==> src/rtl/mem_arbiter_pkg.sv <==
// Shared definitions for the two-port data-memory arbiter.
//   - Load/store size codes carried on *_rd_wr (passed through untouched).
//   - arb_state_t: arbiter FSM state encoding.
package mem_arbiter_pkg;

  // Load/store size codes understood by the data memory.
  localparam logic [2:0] LB_SB = 3'b000;  // byte, sign-extended on load
  localparam logic [2:0] LH_SH = 3'b001;  // halfword, sign-extended on load
  localparam logic [2:0] LW_SW = 3'b010;  // word
  localparam logic [2:0] LBU   = 3'b100;  // byte, zero-extended
  localparam logic [2:0] LHU   = 3'b101;  // halfword, zero-extended

  // Requester identifiers.
  localparam logic REQ_ID0 = 1'b0;
  localparam logic REQ_ID1 = 1'b1;

  typedef enum logic [1:0] {
    StIdle   = 2'b00,
    StAccess = 2'b01,
    StResp   = 2'b10
  } arb_state_t;

endpackage

==> src/rtl/arb_grant_pick.sv <==
// Grant selection for the two-requester memory arbiter.
//   Optional feature macro: ARB_ROUND_ROBIN_EN
//     defined   -> on contention grant the requester not granted last
//     undefined -> on contention requester 0 always wins
//   A held lock masks out the non-owner before any arbitration.
// Ports:
//   valid       in  [1:0] request valid per requester
//   lock_active in        a lock is currently held
//   lock_owner  in        id of the lock holder
//   last_grant  in        id of the most recently accepted requester
//   grant       out [1:0] one-hot grant (all zero when nobody is eligible)
module arb_grant_pick
  import mem_arbiter_pkg::*;
(
  input  logic [1:0] valid,
  input  logic       lock_active,
  input  logic       lock_owner,
  input  logic       last_grant,
  output logic [1:0] grant
);

  logic [1:0] eligible;

`ifndef ARB_ROUND_ROBIN_EN
  // Fixed priority ignores the grant history.
  logic unused_last_grant;
  assign unused_last_grant = last_grant;
`endif

  always_comb begin
    eligible = valid;
    if (lock_active) begin
      eligible = (lock_owner == REQ_ID1) ? (valid & 2'b10) : (valid & 2'b01);
    end

    grant = 2'b00;
    case (eligible)
      2'b01: grant = 2'b01;
      2'b10: grant = 2'b10;
      2'b11: begin
`ifdef ARB_ROUND_ROBIN_EN
        grant = (last_grant == REQ_ID1) ? 2'b01 : 2'b10;
`else
        grant = 2'b01;
`endif
      end
      default: grant = 2'b00;
    endcase
  end

endmodule

==> src/rtl/mem_arbiter.sv <==
// Two-requester arbiter in front of a single data memory.
// Fixed three-cycle transaction: IDLE (accept) -> ACCESS (memory driven) -> RESP (pulse).
// Optional feature macro: ARB_ROUND_ROBIN_EN (round-robin contention, see arb_grant_pick).
// Ports:
//   clock, reset                 clock; synchronous active-high reset
//   reqN_valid/ready             request handshake (ready combinational, IDLE only)
//   reqN_addr/wdata/rd_wr/wr     access description, latched on accept
//   reqN_lock                    keep exclusive ownership after this access
//   respN_valid/rdata            one-cycle completion pulse and load data (0 for stores)
//   mem_addr/wdata/rd_wr/wr      memory command, driven only in ACCESS
//   mem_rdata                    combinational memory read data
module mem_arbiter
  import mem_arbiter_pkg::*;
#(
  parameter int unsigned LOCK_TIMEOUT = 16,
  parameter int unsigned AW           = 32
) (
  input  logic          clock,
  input  logic          reset,
  input  logic          req0_valid,
  output logic          req0_ready,
  input  logic [AW-1:0] req0_addr,
  input  logic [31:0]   req0_wdata,
  input  logic [2:0]    req0_rd_wr,
  input  logic          req0_wr,
  input  logic          req0_lock,
  input  logic          req1_valid,
  output logic          req1_ready,
  input  logic [AW-1:0] req1_addr,
  input  logic [31:0]   req1_wdata,
  input  logic [2:0]    req1_rd_wr,
  input  logic          req1_wr,
  input  logic          req1_lock,
  output logic          resp0_valid,
  output logic [31:0]   resp0_rdata,
  output logic          resp1_valid,
  output logic [31:0]   resp1_rdata,
  output logic [AW-1:0] mem_addr,
  output logic [31:0]   mem_wdata,
  output logic [2:0]    mem_rd_wr,
  output logic          mem_wr,
  input  logic [31:0]   mem_rdata
);

  localparam int unsigned CW = (LOCK_TIMEOUT > 1) ? $clog2(LOCK_TIMEOUT) : 1;
  localparam logic [CW-1:0] ToLast = CW'(LOCK_TIMEOUT - 1);

  arb_state_t    state_q, state_d;
  logic          owner_q;
  logic [AW-1:0] addr_q;
  logic [31:0]   wdata_q;
  logic [2:0]    rd_wr_q;
  logic          wr_q;
  logic          lock_q, lock_d;
  logic [CW-1:0] to_cnt_q, to_cnt_d;
  logic          last_grant_q;
  logic [31:0]   rdata_q;

  logic [1:0]    grant;
  logic          accept;
  logic          sel;
  logic          resp_active;

  arb_grant_pick u_grant_pick (
    .valid       ({req1_valid, req0_valid}),
    .lock_active (lock_q),
    .lock_owner  (owner_q),
    .last_grant  (last_grant_q),
    .grant       (grant)
  );

  // The pick only grants valid requesters, so a grant in IDLE is a handshake.
  assign accept = (state_q == StIdle) && (grant != 2'b00);
  assign sel    = grant[1];

  always_comb begin
    state_d = state_q;
    unique case (state_q)
      StIdle:   if (accept) state_d = StAccess;
      StAccess: state_d = StResp;
      StResp:   state_d = StIdle;
      default:  state_d = StIdle;
    endcase
  end

  // Lock bookkeeping. An IDLE cycle with a lock held and no accept means the
  // owner was not requesting (the owner is always grantable while it holds the lock).
  always_comb begin
    lock_d   = lock_q;
    to_cnt_d = to_cnt_q;
    if (accept) begin
      lock_d   = sel ? req1_lock : req0_lock;
      to_cnt_d = '0;
    end else if ((state_q == StIdle) && lock_q) begin
      if (to_cnt_q == ToLast) begin
        lock_d   = 1'b0;
        to_cnt_d = '0;
      end else begin
        to_cnt_d = to_cnt_q + CW'(1);
      end
    end
  end

  always_ff @(posedge clock) begin
    if (reset) begin
      state_q      <= StIdle;
      owner_q      <= REQ_ID0;
      addr_q       <= '0;
      wdata_q      <= '0;
      rd_wr_q      <= '0;
      wr_q         <= 1'b0;
      lock_q       <= 1'b0;
      to_cnt_q     <= '0;
      last_grant_q <= REQ_ID1;
      rdata_q      <= '0;
    end else begin
      state_q  <= state_d;
      lock_q   <= lock_d;
      to_cnt_q <= to_cnt_d;
      if (accept) begin
        owner_q      <= sel;
        addr_q       <= sel ? req1_addr  : req0_addr;
        wdata_q      <= sel ? req1_wdata : req0_wdata;
        rd_wr_q      <= sel ? req1_rd_wr : req0_rd_wr;
        wr_q         <= sel ? req1_wr    : req0_wr;
        last_grant_q <= sel;
      end
      // Captured at the edge closing ACCESS, after the memory's negedge write.
      if (state_q == StAccess) begin
        rdata_q <= wr_q ? 32'h0 : mem_rdata;
      end
    end
  end

  // Handshake and command outputs are forced quiet in any cycle reset is high.
  always_comb begin
    req0_ready  = 1'b0;
    req1_ready  = 1'b0;
    mem_addr    = '0;
    mem_wdata   = '0;
    mem_rd_wr   = '0;
    mem_wr      = 1'b0;
    resp_active = 1'b0;
    if (!reset) begin
      req0_ready  = (state_q == StIdle) && grant[0];
      req1_ready  = (state_q == StIdle) && grant[1];
      resp_active = (state_q == StResp);
      if (state_q == StAccess) begin
        mem_addr  = addr_q;
        mem_wdata = wdata_q;
        mem_rd_wr = rd_wr_q;
        mem_wr    = wr_q;
      end
    end
    resp0_valid = resp_active && (owner_q == REQ_ID0);
    resp1_valid = resp_active && (owner_q == REQ_ID1);
    resp0_rdata = resp0_valid ? rdata_q : 32'h0;
    resp1_rdata = resp1_valid ? rdata_q : 32'h0;
  end

endmodule

==> config.mk <==
export PLATFORM = asap7
export DESIGN_NAME = mem_arbiter
export DESIGN_NICKNAME = d
export VERILOG_FILES = /design/src/rtl/mem_arbiter_pkg.sv /design/src/rtl/arb_grant_pick.sv /design/src/rtl/mem_arbiter.sv
export SDC_FILE = /design/constraint.sdc
export NUM_CORES = 1
export LEC_CHECK = 0
export BUFFER_PORTS_ARGS = -buffer_cell BUFx4_ASAP7_75t_R
export CORE_ASPECT_RATIO = 0.6
export CORE_UTILIZATION = 40
export CORNER = BC
export CTS_BUF_LIST = BUFx16f_ASAP7_75t_R
export DETAILED_ROUTE_END_ITERATION = 16
export PLACE_DENSITY = 0.71
export REMOVE_ABC_BUFFERS = 1
export SYNTH_ARGS = -nofsm -noshare
export SYNTH_HDL_FRONTEND = slang
export SYNTH_HIERARCHICAL = 1
export SYNTH_MINIMUM_KEEP_SIZE = 0
export SYNTH_SLANG_ARGS = --single-unit
==> constraint.sdc <==
# times in ps, capacitances in fF
create_clock -name clock -period 751 [get_ports clock]
set_clock_uncertainty 15 [all_clocks]
set_input_delay 37.55 -clock clock [delete_from_list [all_inputs] [get_ports clock]]
set_output_delay 37.55 -clock clock [all_outputs]
set_load 1 [all_outputs]
==> report_table.html, run 1 <==
<table>
<tr><th>Metric</th><th>Value</th></tr>
<tr><th colspan="2">Power and ir drop</th></tr>
<tr><td>Pwr Density</td><td>5070 nW/um^2</td></tr>
<tr><td>VDD IR max</td><td>1.82 mV</td></tr>
<tr><td>Power, Total</td><td>579 uW</td></tr>
<tr><td>Total leakage power</td><td>77.0 nW</td></tr>
<tr><th colspan="2">Global route</th></tr>
<tr><td>Overall fraction of global-route tracks in use</td><td>0.0963</td></tr>
<tr><td>Congestion Overflow GR</td><td>0</td></tr>
<tr><td>Global-route wire length before repair</td><td>3.25 mm</td></tr>
<tr><td>Largest net degree at the start of global routing</td><td>74</td></tr>
<tr><td>Vias in the first global route</td><td>6,237</td></tr>
<tr><th colspan="2">Routing</th></tr>
<tr><td>First-pass detailed-route iteration total</td><td>4</td></tr>
<tr><td>Post-detailed-route via-to-cell ratio</td><td>6.78</td></tr>
<tr><td>Routed wire length</td><td>2.18 mm</td></tr>
<tr><td>Vias</td><td>7,007</td></tr>
<tr><td>DRC Markers</td><td>0</td></tr>
<tr><td>Count of antenna-violating nets left after detailed routing</td><td>0</td></tr>
<tr><td>WL per Instance</td><td>2.10 um</td></tr>
<tr><td>Drt first-iter violations</td><td>146</td></tr>
<tr><th colspan="2">Timing</th></tr>
<tr><td>Setup WS post-layout</td><td>307 ps</td></tr>
<tr><td>Pin slew with the least headroom to its limit</td><td>223 ps</td></tr>
<tr><td>Tcrit/Tclk final</td><td>0.591</td></tr>
<tr><td>Setup repair after global routing missed its margin</td><td>no</td></tr>
<tr><td>Pins Over Slew Limit</td><td>0</td></tr>
<tr><td>Total of endpoints with negative setup slack in the final report</td><td>0</td></tr>
<tr><td>Maximum frequency from static timing analysis</td><td>2250 MHz</td></tr>
<tr><td>TNS Setup</td><td>0 ps</td></tr>
<tr><td>Number of endpoints with negative hold slack in the final report</td><td>0</td></tr>
<tr><td>Time the final worst path needs with I/O delays and setup</td><td>444 ps</td></tr>
<tr><td>Relative slew slack</td><td>0.305</td></tr>
<tr><th colspan="2">Clock network</th></tr>
<tr><td>Post-cts repair resize count</td><td>0</td></tr>
<tr><td>Bufs on Longest Clock Path</td><td>2</td></tr>
<tr><td>CTS tree</td><td>done</td></tr>
<tr><td>CTS clock-pin slew for the worst setup and hold paths</td><td>15 ps</td></tr>
<tr><td>Clock tree root driver cell</td><td>BUFx16f</td></tr>
<tr><td>Clock latency of the later-clocked register in the worst-skew pair</td><td>40 ps</td></tr>
<tr><td>Number of sinks handled by clock tree synthesis</td><td>108</td></tr>
<tr><td>Number of CTS-inserted buffers</td><td>9</td></tr>
<tr><td>Setup bufs post-CTS</td><td>0</td></tr>
<tr><td>Count of hold-fix buffers inserted at cts</td><td>0</td></tr>
<tr><td>Deepest level of the CTS H-tree</td><td>3</td></tr>
<tr><th colspan="2">Die</th></tr>
<tr><td>Row count</td><td>40</td></tr>
<tr><td>Die Ht</td><td>13.0 um</td></tr>
<tr><td>Number of placed I/O pins</td><td>310</td></tr>
<tr><td>Placeable Area</td><td>197 sq um</td></tr>
<tr><td>Initial standard-cell utilization of the core</td><td>0.408</td></tr>
<tr><td>Die Footprint</td><td>263 sq um</td></tr>
<tr><td>Die Span X</td><td>20.3 um</td></tr>
<tr><th colspan="2">Cells and area</th></tr>
<tr><td>Post-synthesis to final-layout area growth</td><td>42.1%</td></tr>
<tr><td>Ant. Diodes</td><td>0</td></tr>
<tr><td>Fraction of final layout cells sized beyond drive strength 1</td><td>0.512</td></tr>
<tr><td>Final core area utilization</td><td>0.579</td></tr>
<tr><td>Number of nets in the layout</td><td>1,123</td></tr>
<tr><th colspan="2">Place</th></tr>
<tr><td>DPL Wire Length</td><td>1.60 mm</td></tr>
<tr><td>Weighted congestion reported at the end of routability-driven placement</td><td>0.575</td></tr>
<tr><td>Number of buffers added on ports</td><td>309</td></tr>
<tr><td>Setup slack at placement</td><td>292 ps</td></tr>
<tr><th colspan="2">Logic synthesis</th></tr>
<tr><td>Instance count of the mapped netlist</td><td>679</td></tr>
<tr><td>Mean post-synth cell area</td><td>0.118 sq um</td></tr>
<tr><td>Synthesized area</td><td>80.4 sq um</td></tr>
<tr><td>Number of warning messages in the yosys log</td><td>33</td></tr>
<tr><th colspan="2">Worst setup path</th></tr>
<tr><td>Arrival time at the worst endpoint</td><td>465 ps</td></tr>
<tr><td>Kind of capture point of the worst setup path</td><td>register</td></tr>
<tr><td>Crit path cell chain</td><td>INVx1, AND2x4, OA21x2, NOR2x1, OA21x2, AO32x2</td></tr>
<tr><td>Worst-case register-to-register setup slack</td><td>307 ps</td></tr>
<tr><td>Delay of the slowest cell on the worst path</td><td>106 ps</td></tr>
<tr><td>Maximum net fanout on the critical path</td><td>73</td></tr>
<tr><td>CP required</td><td>772 ps</td></tr>
<tr><td>Largest delay share family, worst path</td><td>compound AO/OA/AOI/OAI gates</td></tr>
<tr><td>Critical setup path kind</td><td>register to register</td></tr>
<tr><td>Most prevalent standard cell on the critical path</td><td>OA21x2</td></tr>
<tr><td>Slowest stage cell, crit path</td><td>DFFHQNx1</td></tr>
<tr><td>Sum of buffers and inverters on the critical path</td><td>1</td></tr>
<tr><td>Startpoint type of the worst setup path</td><td>register</td></tr>
<tr><th colspan="2">Worst hold path</th></tr>
<tr><td>Classification of the worst-slack hold path</td><td>primary input to register</td></tr>
<tr><th colspan="2">Status</th></tr>
<tr><td>Run status</td><td>finished, final reports clean</td></tr>
<tr><th colspan="2">Run</th></tr>
<tr><td>Max-cap violations</td><td>0</td></tr>
</table>
## power breakdown
group	leakage, nW	internal [mW]	switching [mW]
clock network	3.43	0.115	0.0925
logic	56.0	0.0682	0.0479
registers	17.6	0.246	0.00921
total	77.0	0.429	0.150
## placed cells by master, fill, tap and decap left out
master        instances
BUFx4               309
AND2x2              139
DFFHQNx1            108
INVx1               107
AND3x1               70
AO21x1               69
AO22x1               68
AO32x1               32
BUFx16f               9
BUFx2                 7
INVx2                 5
OA21x2                4
NAND2x1               3
NOR2x1                3
BUFx3                 3
OR3x1                 2
OAI21x1               2
INVx5                 2
AND3x2                1
AND4x2                1
NAND2x2               1
OR4x1                 1
XOR2x2                1
OR3x4                 1
AOI21x1               1
AO32x2                1
INVx3                 1
CKINVDCx6p67          1
INVx6                 1
AND2x4                1
## worst paths after layout
check	start	end	depth (start not counted)
setup / recovery	owner_q	lock_q	6
hold / removal	mem_rdata[16]	rdata_q[16]	2
setup reg to reg	owner_q	lock_q	6
hold reg to reg	to_cnt_q[3]	to_cnt_q[3]	2
## per-stage QoR
| stage | area [sq um] | hold slack [ps] | cells |
|---|---|---|---|
| 2_1_floorplan | 75.8 | 28.6 | 619 |
| 3_3_place_gp | 110 | 29.3 | 1011 |
| 3_5_place_dp | 110 | 29.8 | 1011 |
| 4_1_cts | 114 | 0.786 | 1027 |
| 5_1_grt | 114 | 0.303 | 1034 |
| 6_report | 114 | 2.40 | 1034 |
## flip-flops by register name (all words and copies together), names as in the netlist, 2 cells and up
register,count
rd_wr_q,3
addr_q,32
wdata_q,32
state_q,2
to_cnt_q,4
rdata_q,32
## metal layers
| layer | routed length (um) | up-vias | GRT usage |
|---|---|---|---|
| M7 | 0 | - | 0 |
| M6 | 0 | 0 | 0 |
| M5 | 158 | 2 | 0.0391 |
| M4 | 370 | 204 | 0.0635 |
| M3 | 768 | 584 | 0.142 |
| M2 | 878 | 3418 | 0.237 |
| M1 | - | 2799 | - |
## layout make-up
cell class / count / area [sq um]
timing repair buffer: 319 / 32.3
clock buffer: 9 / 2.89
inverter: 110 / 4.86
multi-input combinational: 401 / 39.5
tap: 80 / 2.33
fill: 1038 / 82.9
clock inverter: 7 / 0.860
sequential: 108 / 31.5
No activity file was read; power rests on OpenSTA's default activity.
==> run 2: changes to the inputs <==
==> constraint.sdc (replaced) <==
# times in ps, capacitances in fF
create_clock -name clock -period 440 [get_ports clock]
set_clock_uncertainty 15 [all_clocks]
set_input_delay 22 -clock clock [delete_from_list [all_inputs] [get_ports clock]]
set_output_delay 22 -clock clock [all_outputs]
set_load 1 [all_outputs]
==> run 2 against run 1 <==
- register-to-register slack got worse by 170 ps
- total power is 75% higher
- sequential power up 70%
- critical endpoint is now req1_ready
- die area is the same
- critical path depth is the same
- via count increased by 6.1%
- final cell count grew 12%
- critical path type is now register to output pin
- global-route usage increased by 0.82 points
==> report_table.html, run 2 (synthesis gave the netlist of run 1 again) <==
<table>
<tr><th>Metric</th><th>Value</th></tr>
<tr><th colspan="2">Worst setup path</th></tr>
<tr><td>Critical setup path kind</td><td>register to output pin</td></tr>
<tr><td>Startpoint type of the worst setup path</td><td>register</td></tr>
<tr><td>Launch point of the worst reg-to-reg path</td><td>lock_q</td></tr>
<tr><td>Arrival time at the worst endpoint</td><td>272 ps (-193 ps)</td></tr>
<tr><td>CP required</td><td>403 ps (-369 ps)</td></tr>
<tr><td>Slowest stage cell, crit path</td><td>BUFx3</td></tr>
<tr><td>Critical R2R Capture</td><td>addr_q[30]</td></tr>
<tr><td>Worst Reg2Reg Path Length in Cells</td><td>7 (+1)</td></tr>
<tr><td>Worst-case register-to-register setup slack</td><td>138 ps (-169 ps)</td></tr>
<tr><td>Delay of the slowest cell on the worst path</td><td>49 ps (-58 ps)</td></tr>
<tr><td>Maximum net fanout on the critical path</td><td>51 (-30%)</td></tr>
<tr><td>Crit path cell chain</td><td>INVx1, AND2x4, OA21x2, BUFx3, AND4x2, BUFx4</td></tr>
<tr><td>CP Launch Point</td><td>lock_q</td></tr>
<tr><td>Kind of capture point of the worst setup path</td><td>output pin</td></tr>
<tr><th colspan="2">Timing</th></tr>
<tr><td>Tcrit/Tclk final</td><td>0.703</td></tr>
<tr><td>Pin slew with the least headroom to its limit</td><td>180 ps (-42.0 ps)</td></tr>
<tr><td>Pins Over Slew Limit</td><td>0 (unchanged)</td></tr>
<tr><td>Setup repair after global routing missed its margin</td><td>no</td></tr>
<tr><td>Maximum frequency from static timing analysis</td><td>3230 MHz</td></tr>
<tr><td>Time the final worst path needs with I/O delays and setup</td><td>309 ps</td></tr>
<tr><td>Total of endpoints with negative setup slack in the final report</td><td>0 (unchanged)</td></tr>
<tr><td>Relative slew slack</td><td>0.436 (+0.131)</td></tr>
<tr><td>Number of endpoints with negative hold slack in the final report</td><td>0 (unchanged)</td></tr>
<tr><td>TNS Setup</td><td>0 ps (unchanged)</td></tr>
<tr><th colspan="2">Place</th></tr>
<tr><td>Weighted congestion reported at the end of routability-driven placement</td><td>0.568 (-1.3%)</td></tr>
<tr><td>Number of buffers added on ports</td><td>309 (unchanged)</td></tr>
<tr><td>DPL Wire Length</td><td>1.63 mm (+1.8%)</td></tr>
<tr><th colspan="2">Power and ir drop</th></tr>
<tr><td>Power, Total</td><td>1.01 mW (+75%)</td></tr>
<tr><td>Total leakage power</td><td>82.8 nW (+7.5%)</td></tr>
<tr><td>Pwr Density</td><td>8190 nW/um^2 (+62%)</td></tr>
<tr><td>VDD IR max</td><td>3.66 mV (+100%)</td></tr>
<tr><th colspan="2">Die</th></tr>
<tr><td>Placeable Area</td><td>197 sq um (unchanged)</td></tr>
<tr><td>Number of placed I/O pins</td><td>310 (unchanged)</td></tr>
<tr><td>Die Ht</td><td>13.0 um (unchanged)</td></tr>
<tr><td>Initial standard-cell utilization of the core</td><td>0.408 (unchanged)</td></tr>
<tr><td>Row count</td><td>40 (unchanged)</td></tr>
<tr><td>Die Footprint</td><td>263 sq um (unchanged)</td></tr>
<tr><td>Die Span X</td><td>20.3 um (unchanged)</td></tr>
<tr><th colspan="2">Routing</th></tr>
<tr><td>DRC Markers</td><td>0 (unchanged)</td></tr>
<tr><td>Drt first-iter violations</td><td>200 (+37%)</td></tr>
<tr><td>Count of antenna-violating nets left after detailed routing</td><td>0 (unchanged)</td></tr>
<tr><td>WL per Instance</td><td>1.99 um (-5.5%)</td></tr>
<tr><td>Amount of wire on M3 after detailed routing</td><td>880 um (+15%)</td></tr>
<tr><td>First-pass detailed-route iteration total</td><td>4 (unchanged)</td></tr>
<tr><td>M4 WL post-DR</td><td>353 um (-4.6%)</td></tr>
<tr><td>Vias</td><td>7,436 (+6.1%)</td></tr>
<tr><td>Post-detailed-route via-to-cell ratio</td><td>6.40 (-5.5%)</td></tr>
<tr><td>Wire length on M2</td><td>918 um (+4.6%)</td></tr>
<tr><td>Routed wire length</td><td>2.31 mm (+6.2%)</td></tr>
<tr><th colspan="2">Cells and area</th></tr>
<tr><td>Top library cells by usage in the layout, fill and taps aside</td><td>BUFx4 (309), AND2x2 (139), BUFx2 (131)</td></tr>
<tr><td>Number of nets in the layout</td><td>1,250 (+11%)</td></tr>
<tr><td>Post-synthesis to final-layout area growth</td><td>53.7%</td></tr>
<tr><td>Final core area utilization</td><td>0.627 (+0.0473)</td></tr>
<tr><td>Largest registers in the final layout</td><td>addr_q x32, rdata_q x32, wdata_q x32</td></tr>
<tr><td>Most common library cell in the layout ignoring fill and taps</td><td>BUFx4</td></tr>
<tr><td>Ant. Diodes</td><td>0 (unchanged)</td></tr>
<tr><td>Number of fill cells</td><td>1,004 (-3.3%)</td></tr>
<tr><td>Fraction of final layout cells sized beyond drive strength 1</td><td>0.569 (+0.0574)</td></tr>
<tr><th colspan="2">Run</th></tr>
<tr><td>Max-cap violations</td><td>0 (unchanged)</td></tr>
<tr><th colspan="2">Clock network</th></tr>
<tr><td>Number of CTS-inserted buffers</td><td>9 (unchanged)</td></tr>
<tr><td>Clock latency of the later-clocked register in the worst-skew pair</td><td>40 ps (about the same)</td></tr>
<tr><td>Bufs on Longest Clock Path</td><td>2 (unchanged)</td></tr>
<tr><td>CTS tree</td><td>done</td></tr>
<tr><td>Number of sinks handled by clock tree synthesis</td><td>108 (unchanged)</td></tr>
<tr><td>Clock tree root driver cell</td><td>BUFx16f</td></tr>
<tr><td>CTS clock-pin slew for the worst setup and hold paths</td><td>13 ps (-2 ps)</td></tr>
<tr><td>Deepest level of the CTS H-tree</td><td>3 (unchanged)</td></tr>
<tr><td>Post-cts repair resize count</td><td>0 (unchanged)</td></tr>
<tr><th colspan="2">Global route</th></tr>
<tr><td>Overall fraction of global-route tracks in use</td><td>0.104 (+0.00819)</td></tr>
<tr><td>Largest net degree at the start of global routing</td><td>74 (unchanged)</td></tr>
<tr><td>Vias in the first global route</td><td>7,109 (+14%)</td></tr>
<tr><td>Global-route wire length before repair</td><td>3.55 mm (+9.5%)</td></tr>
<tr><td>Congestion Overflow GR</td><td>0 (unchanged)</td></tr>
<tr><th colspan="2">Worst hold path</th></tr>
<tr><td>Worst-case hold path end point</td><td>rdata_q[6]</td></tr>
<tr><td>Cells on Worst Hold Path</td><td>3 (+1)</td></tr>
<tr><td>Classification of the worst-slack hold path</td><td>primary input to register</td></tr>
<tr><td>Worst hold start</td><td>mem_rdata[6]</td></tr>
<tr><th colspan="2">Status</th></tr>
<tr><td>Run status</td><td>finished, final reports clean</td></tr>
</table>
-- run 2: report_power, final --
group / switching [mW] / internal [mW] / total [mW]
Clock: 0.157 / 0.196 / 0.353
Combinational: 0.0925 / 0.133 / 0.225
Sequential: 0.0131 / 0.420 / 0.433
Total: 0.263 / 0.749 / 1.01
-- run 2: routing by layer --
metal	GRT usage	vias up
M1	-	3053
M2	0.250	3640
M3	0.169	544
M4	0.0610	197
M5	0.0402	2
M6	0	0
M7	0	-
-- run 2: timing repair --
item / 4_1_cts / 5_1_grt
hold buffers: 131 / 0
hold endpoints to repair: 102 / 0
endpoints found under the setup margin: 0 / 0
setup buffers: 0 / 0
-- run 2: worst max path at each step --
| stage | depth (start not counted) | to |
|---|---|---|
| global route | 6 | req1_ready |
| global placement | 7 | addr_q[1] |
| floorplan | 6 | lock_q |
| finish | 6 | req1_ready |
| detailed placement | 7 | addr_q[30] |
| CTS | 6 | req1_ready |
-- run 2: layout make-up --
type | instances | area [sq um] | area share
repair buffers | 446 | 41.7 | 0.337
multi-input cells | 401 | 39.5 | 0.319
flip-flops and latches | 108 | 31.5 | 0.255
inverters | 110 | 4.86 | 0.0393
clock buffers | 9 | 2.89 | 0.0234
well taps | 80 | 2.33 | 0.0189
clock inverters | 7 | 0.831 | 0.00673
-- run 2: through the flow --
| stage | instances | setup slack [ps] | cell area (sq um) | hold slack [ps] |
|---|---|---|---|---|
| finish | 1161 | 131 | 124 | 1.99 |
| global route | 1161 | 113 | 124 | 1.87 |
| CTS | 1161 | 126 | 124 | 0.683 |
| detailed placement | 1014 | 136 | 110 | 29.8 |
| global placement | 1014 | 138 | 110 | 29.3 |
| floorplan | 619 | -29.9 | 75.8 | 13.0 |
-- run 2: worst max-delay path, delay by kind of cell, from the launching register on --
family	cells	cell delay, ps
AO/OA/AOI/OAI	1	36
buffers and inverters	3	85
flip-flops	1	46
AND/OR/NAND/NOR	2	57
==> run 3: changes to the inputs <==
--- a/config.mk
+++ b/config.mk
@@ -5,13 +5,14 @@
 export SDC_FILE = /design/constraint.sdc
 export NUM_CORES = 1
 export LEC_CHECK = 0
+export ABC_AREA = 1
 export BUFFER_PORTS_ARGS = -buffer_cell BUFx4_ASAP7_75t_R
 export CORE_ASPECT_RATIO = 0.6
 export CORE_UTILIZATION = 40
 export CORNER = BC
 export CTS_BUF_LIST = BUFx16f_ASAP7_75t_R
 export DETAILED_ROUTE_END_ITERATION = 16
-export PLACE_DENSITY = 0.71
+export PLACE_DENSITY = 0.69
 export REMOVE_ABC_BUFFERS = 1
 export SYNTH_ARGS = -nofsm -noshare
 export SYNTH_HDL_FRONTEND = slang
==> constraint.sdc (replaced) <==
# times in ps, capacitances in fF
create_clock -name clock -period 285 [get_ports clock]
set_clock_uncertainty 15 [all_clocks]
set_input_delay 14.25 -clock clock [delete_from_list [all_inputs] [get_ports clock]]
set_output_delay 14.25 -clock clock [all_outputs]
set_load 1 [all_outputs]
==> run 3 against run 2 <==
- non-clock buffer count is 69 higher
- clock power increased by 69%
- synthesized cell count up 17%
- total power grew 74%
- synthesized area grew 18%
- largest power group unchanged
- via count is 8.7% higher
- utilization is 0.47 points lower
- critical path type is now register to register
==> report_table.html, run 3 <==
<table>
<tr><th>Metric</th><th>Value</th></tr>
<tr><th colspan="2">Clock network</th></tr>
<tr><td>Bufs on Longest Clock Path</td><td>2 (unchanged)</td></tr>
<tr><td>Clock latency of the later-clocked register in the worst-skew pair</td><td>39 ps (about the same)</td></tr>
<tr><td>CTS tree</td><td>done</td></tr>
<tr><td>Number of CTS-inserted buffers</td><td>9 (unchanged)</td></tr>
<tr><td>Setup bufs post-CTS</td><td>0 (unchanged)</td></tr>
<tr><td>CTS clock-pin slew for the worst setup and hold paths</td><td>11 ps (about the same)</td></tr>
<tr><td>Clock tree root driver cell</td><td>BUFx16f</td></tr>
<tr><td>Number of sinks handled by clock tree synthesis</td><td>108 (unchanged)</td></tr>
<tr><td>Deepest level of the CTS H-tree</td><td>3 (unchanged)</td></tr>
<tr><th colspan="2">Timing</th></tr>
<tr><td>Pins Over Slew Limit</td><td>0 (unchanged)</td></tr>
<tr><td>Time the final worst path needs with I/O delays and setup</td><td>271 ps</td></tr>
<tr><td>Setup repair after global routing missed its margin</td><td>no</td></tr>
<tr><td>Relative slew slack</td><td>0.558 (+0.122)</td></tr>
<tr><td>Maximum frequency from static timing analysis</td><td>3690 MHz</td></tr>
<tr><td>Number of endpoints with negative hold slack in the final report</td><td>0 (unchanged)</td></tr>
<tr><td>Total of endpoints with negative setup slack in the final report</td><td>0 (unchanged)</td></tr>
<tr><td>Pin slew with the least headroom to its limit</td><td>141 ps (-39.0 ps)</td></tr>
<tr><td>Tcrit/Tclk final</td><td>0.952</td></tr>
<tr><th colspan="2">Logic synthesis</th></tr>
<tr><td>Mean post-synth cell area</td><td>0.120 sq um (+1.0%)</td></tr>
<tr><td>Synthesized area</td><td>95.1 sq um (+18%)</td></tr>
<tr><td>Number of warning messages in the yosys log</td><td>33 (unchanged)</td></tr>
<tr><td>Instance count of the mapped netlist</td><td>795 (+17%)</td></tr>
<tr><th colspan="2">Die</th></tr>
<tr><td>Placeable Area</td><td>231 sq um (+17%)</td></tr>
<tr><td>Die Span X</td><td>21.9 um (+7.9%)</td></tr>
<tr><td>Die Ht</td><td>13.9 um (+7.4%)</td></tr>
<tr><td>Initial standard-cell utilization of the core</td><td>0.412 (+0.00442)</td></tr>
<tr><td>Row count</td><td>43 (+7.5%)</td></tr>
<tr><td>Number of placed I/O pins</td><td>310 (unchanged)</td></tr>
<tr><td>Die Footprint</td><td>305 sq um (+16%)</td></tr>
<tr><th colspan="2">Worst setup path</th></tr>
<tr><td>CP Launch Point</td><td>lock_q</td></tr>
<tr><td>Worst Reg2Reg Path Length in Cells</td><td>9 (+2)</td></tr>
<tr><td>Critical R2R Capture</td><td>rd_wr_q[2]</td></tr>
<tr><td>Worst-case register-to-register setup slack</td><td>14 ps (-125 ps)</td></tr>
<tr><td>Kind of capture point of the worst setup path</td><td>register</td></tr>
<tr><td>Critical setup path kind</td><td>register to register</td></tr>
<tr><td>CP required</td><td>306 ps (-97 ps)</td></tr>
<tr><td>Arrival time at the worst endpoint</td><td>292 ps (+20 ps)</td></tr>
<tr><td>Launch point of the worst reg-to-reg path</td><td>lock_q</td></tr>
<tr><td>Startpoint type of the worst setup path</td><td>register</td></tr>
<tr><td>Worst setup path endpoint</td><td>rd_wr_q[2]</td></tr>
<tr><td>Maximum net fanout on the critical path</td><td>53 (+3.9%)</td></tr>
<tr><th colspan="2">Place</th></tr>
<tr><td>DPL Wire Length</td><td>1.88 mm (+16%)</td></tr>
<tr><td>Number of buffers added on ports</td><td>309 (unchanged)</td></tr>
<tr><td>Weighted congestion reported at the end of routability-driven placement</td><td>0.556 (-2.0%)</td></tr>
<tr><th colspan="2">Cells and area</th></tr>
<tr><td>Ant. Diodes</td><td>0 (unchanged)</td></tr>
<tr><td>Fraction of final layout cells sized beyond drive strength 1</td><td>0.453 (-0.116)</td></tr>
<tr><td>Top library cells by usage in the layout, fill and taps aside</td><td>BUFx4 (309), BUFx2 (181), NOR2x1 (170)</td></tr>
<tr><td>Most common library cell in the layout ignoring fill and taps</td><td>BUFx4</td></tr>
<tr><td>Largest registers in the final layout</td><td>addr_q x32, rdata_q x32, wdata_q x32</td></tr>
<tr><td>Number of nets in the layout</td><td>1,435 (+15%)</td></tr>
<tr><td>Post-synthesis to final-layout area growth</td><td>51.0%</td></tr>
<tr><td>Final core area utilization</td><td>0.622 (-0.00467)</td></tr>
<tr><th colspan="2">Power and ir drop</th></tr>
<tr><td>Pwr Density</td><td>12,300 nW/um^2 (+50%)</td></tr>
<tr><td>VDD IR max</td><td>5.46 mV (+49%)</td></tr>
<tr><td>Total leakage power</td><td>91.5 nW (+11%)</td></tr>
<tr><td>Power, Total</td><td>1.76 mW (+74%)</td></tr>
<tr><th colspan="2">Status</th></tr>
<tr><td>Run status</td><td>finished, final reports clean</td></tr>
<tr><th colspan="2">Routing</th></tr>
<tr><td>Routed wire length</td><td>2.47 mm (+6.8%)</td></tr>
<tr><td>Amount of wire on M3 after detailed routing</td><td>1.03 mm (+17%)</td></tr>
<tr><td>DRC Markers</td><td>0 (unchanged)</td></tr>
<tr><td>Count of antenna-violating nets left after detailed routing</td><td>0 (unchanged)</td></tr>
<tr><td>Vias</td><td>8,082 (+8.7%)</td></tr>
<tr><td>Drt first-iter violations</td><td>83 (-59%)</td></tr>
<tr><td>First-pass detailed-route iteration total</td><td>3 (-1)</td></tr>
<tr><td>Top layer in use</td><td>M5</td></tr>
<tr><td>Post-detailed-route via-to-cell ratio</td><td>5.98 (-6.7%)</td></tr>
<tr><td>Wire length on M2</td><td>957 um (+4.2%)</td></tr>
<tr><td>WL per Instance</td><td>1.82 um (-8.3%)</td></tr>
<tr><td>M4 WL post-DR</td><td>293 um (-17%)</td></tr>
<tr><th colspan="2">Worst hold path</th></tr>
<tr><td>Worst hold start</td><td>req0_wdata[4]</td></tr>
<tr><td>Classification of the worst-slack hold path</td><td>primary input to register</td></tr>
<tr><th colspan="2">Global route</th></tr>
<tr><td>Largest net degree at the start of global routing</td><td>55 (-26%)</td></tr>
<tr><td>Global-route wire length before repair</td><td>3.94 mm (+11%)</td></tr>
<tr><td>Congestion Overflow GR</td><td>0 (unchanged)</td></tr>
<tr><td>Overall fraction of global-route tracks in use</td><td>0.0998 (-0.00469)</td></tr>
<tr><td>Vias in the first global route</td><td>7,928 (+12%)</td></tr>
<tr><th colspan="2">Run</th></tr>
<tr><td>Max-cap violations</td><td>0 (unchanged)</td></tr>
</table>
[run 3: worst min path at each step]
stage	endpoint	depth (start not counted)	slack [ps]
after floorplan	owner_q	2	7
after global placement	addr_q[2]	1	21
after detailed placement	addr_q[19]	1	21
after CTS	addr_q[4]	6	0.02
after global routing	rdata_q[25]	4	0.7
final	wdata_q[4]	6	3
[run 3: area by class of cell]
class	instances	area, sq um
fill	1235	87.2
timing repair buffer	515	47.9
tap	86	2.51
inverter	84	3.79
clock buffer	11	3.53
sequential	108	31.5
multi-input combinational	543	54.0
clock inverter	5	0.365
[run 3: worst max-delay path, cell delays in order (launching register included)]
cell and delay [ps]:
DFFHQNx1 40, INVx1 21, NAND2x1 19, AOI21x1 20, BUFx6f 30, NAND2x1 34
OAI21x1 12, BUFx2 19, NAND2x1 10, OAI21x1 10
[run 3: repair_timing]
item | CTS | global route
hold buffers | 181 | 0
setup endpoints to repair | 0 | 48
gates resized for setup | 0 | 2
hold endpoints to repair | 102 | 0
[run 3: report_power, final]
| group | switching [mW] | internal, mW | leakage (nW) |
|---|---|---|---|
| sequential | 0.0510 | 0.651 | 17.6 |
| clock | 0.237 | 0.358 | 3.83 |
| combinational | 0.215 | 0.246 | 70.1 |
| total | 0.503 | 1.26 | 91.5 |
[run 3: through the flow]
stage	worst slack (ps)	hold slack (ps)	TNS, ps	cells	area, sq um
2_1_floorplan	-612	6.74	-45210	735	89.2
3_3_place_gp	42.0	20.9	0	1155	126
3_5_place_dp	40.3	21.2	0	1155	126
4_1_cts	0.483	0.0185	0	1352	143
5_1_grt	2.33	0.704	0	1352	144
6_report	13.7	2.62	0	1352	144
[run 3: layer usage]
layer,GRT usage,vias to the layer above
M7,0,-
M6,0,0
M5,0.0412,0
M4,0.0564,205
M3,0.176,482
M2,0.219,3996
M1,-,3399
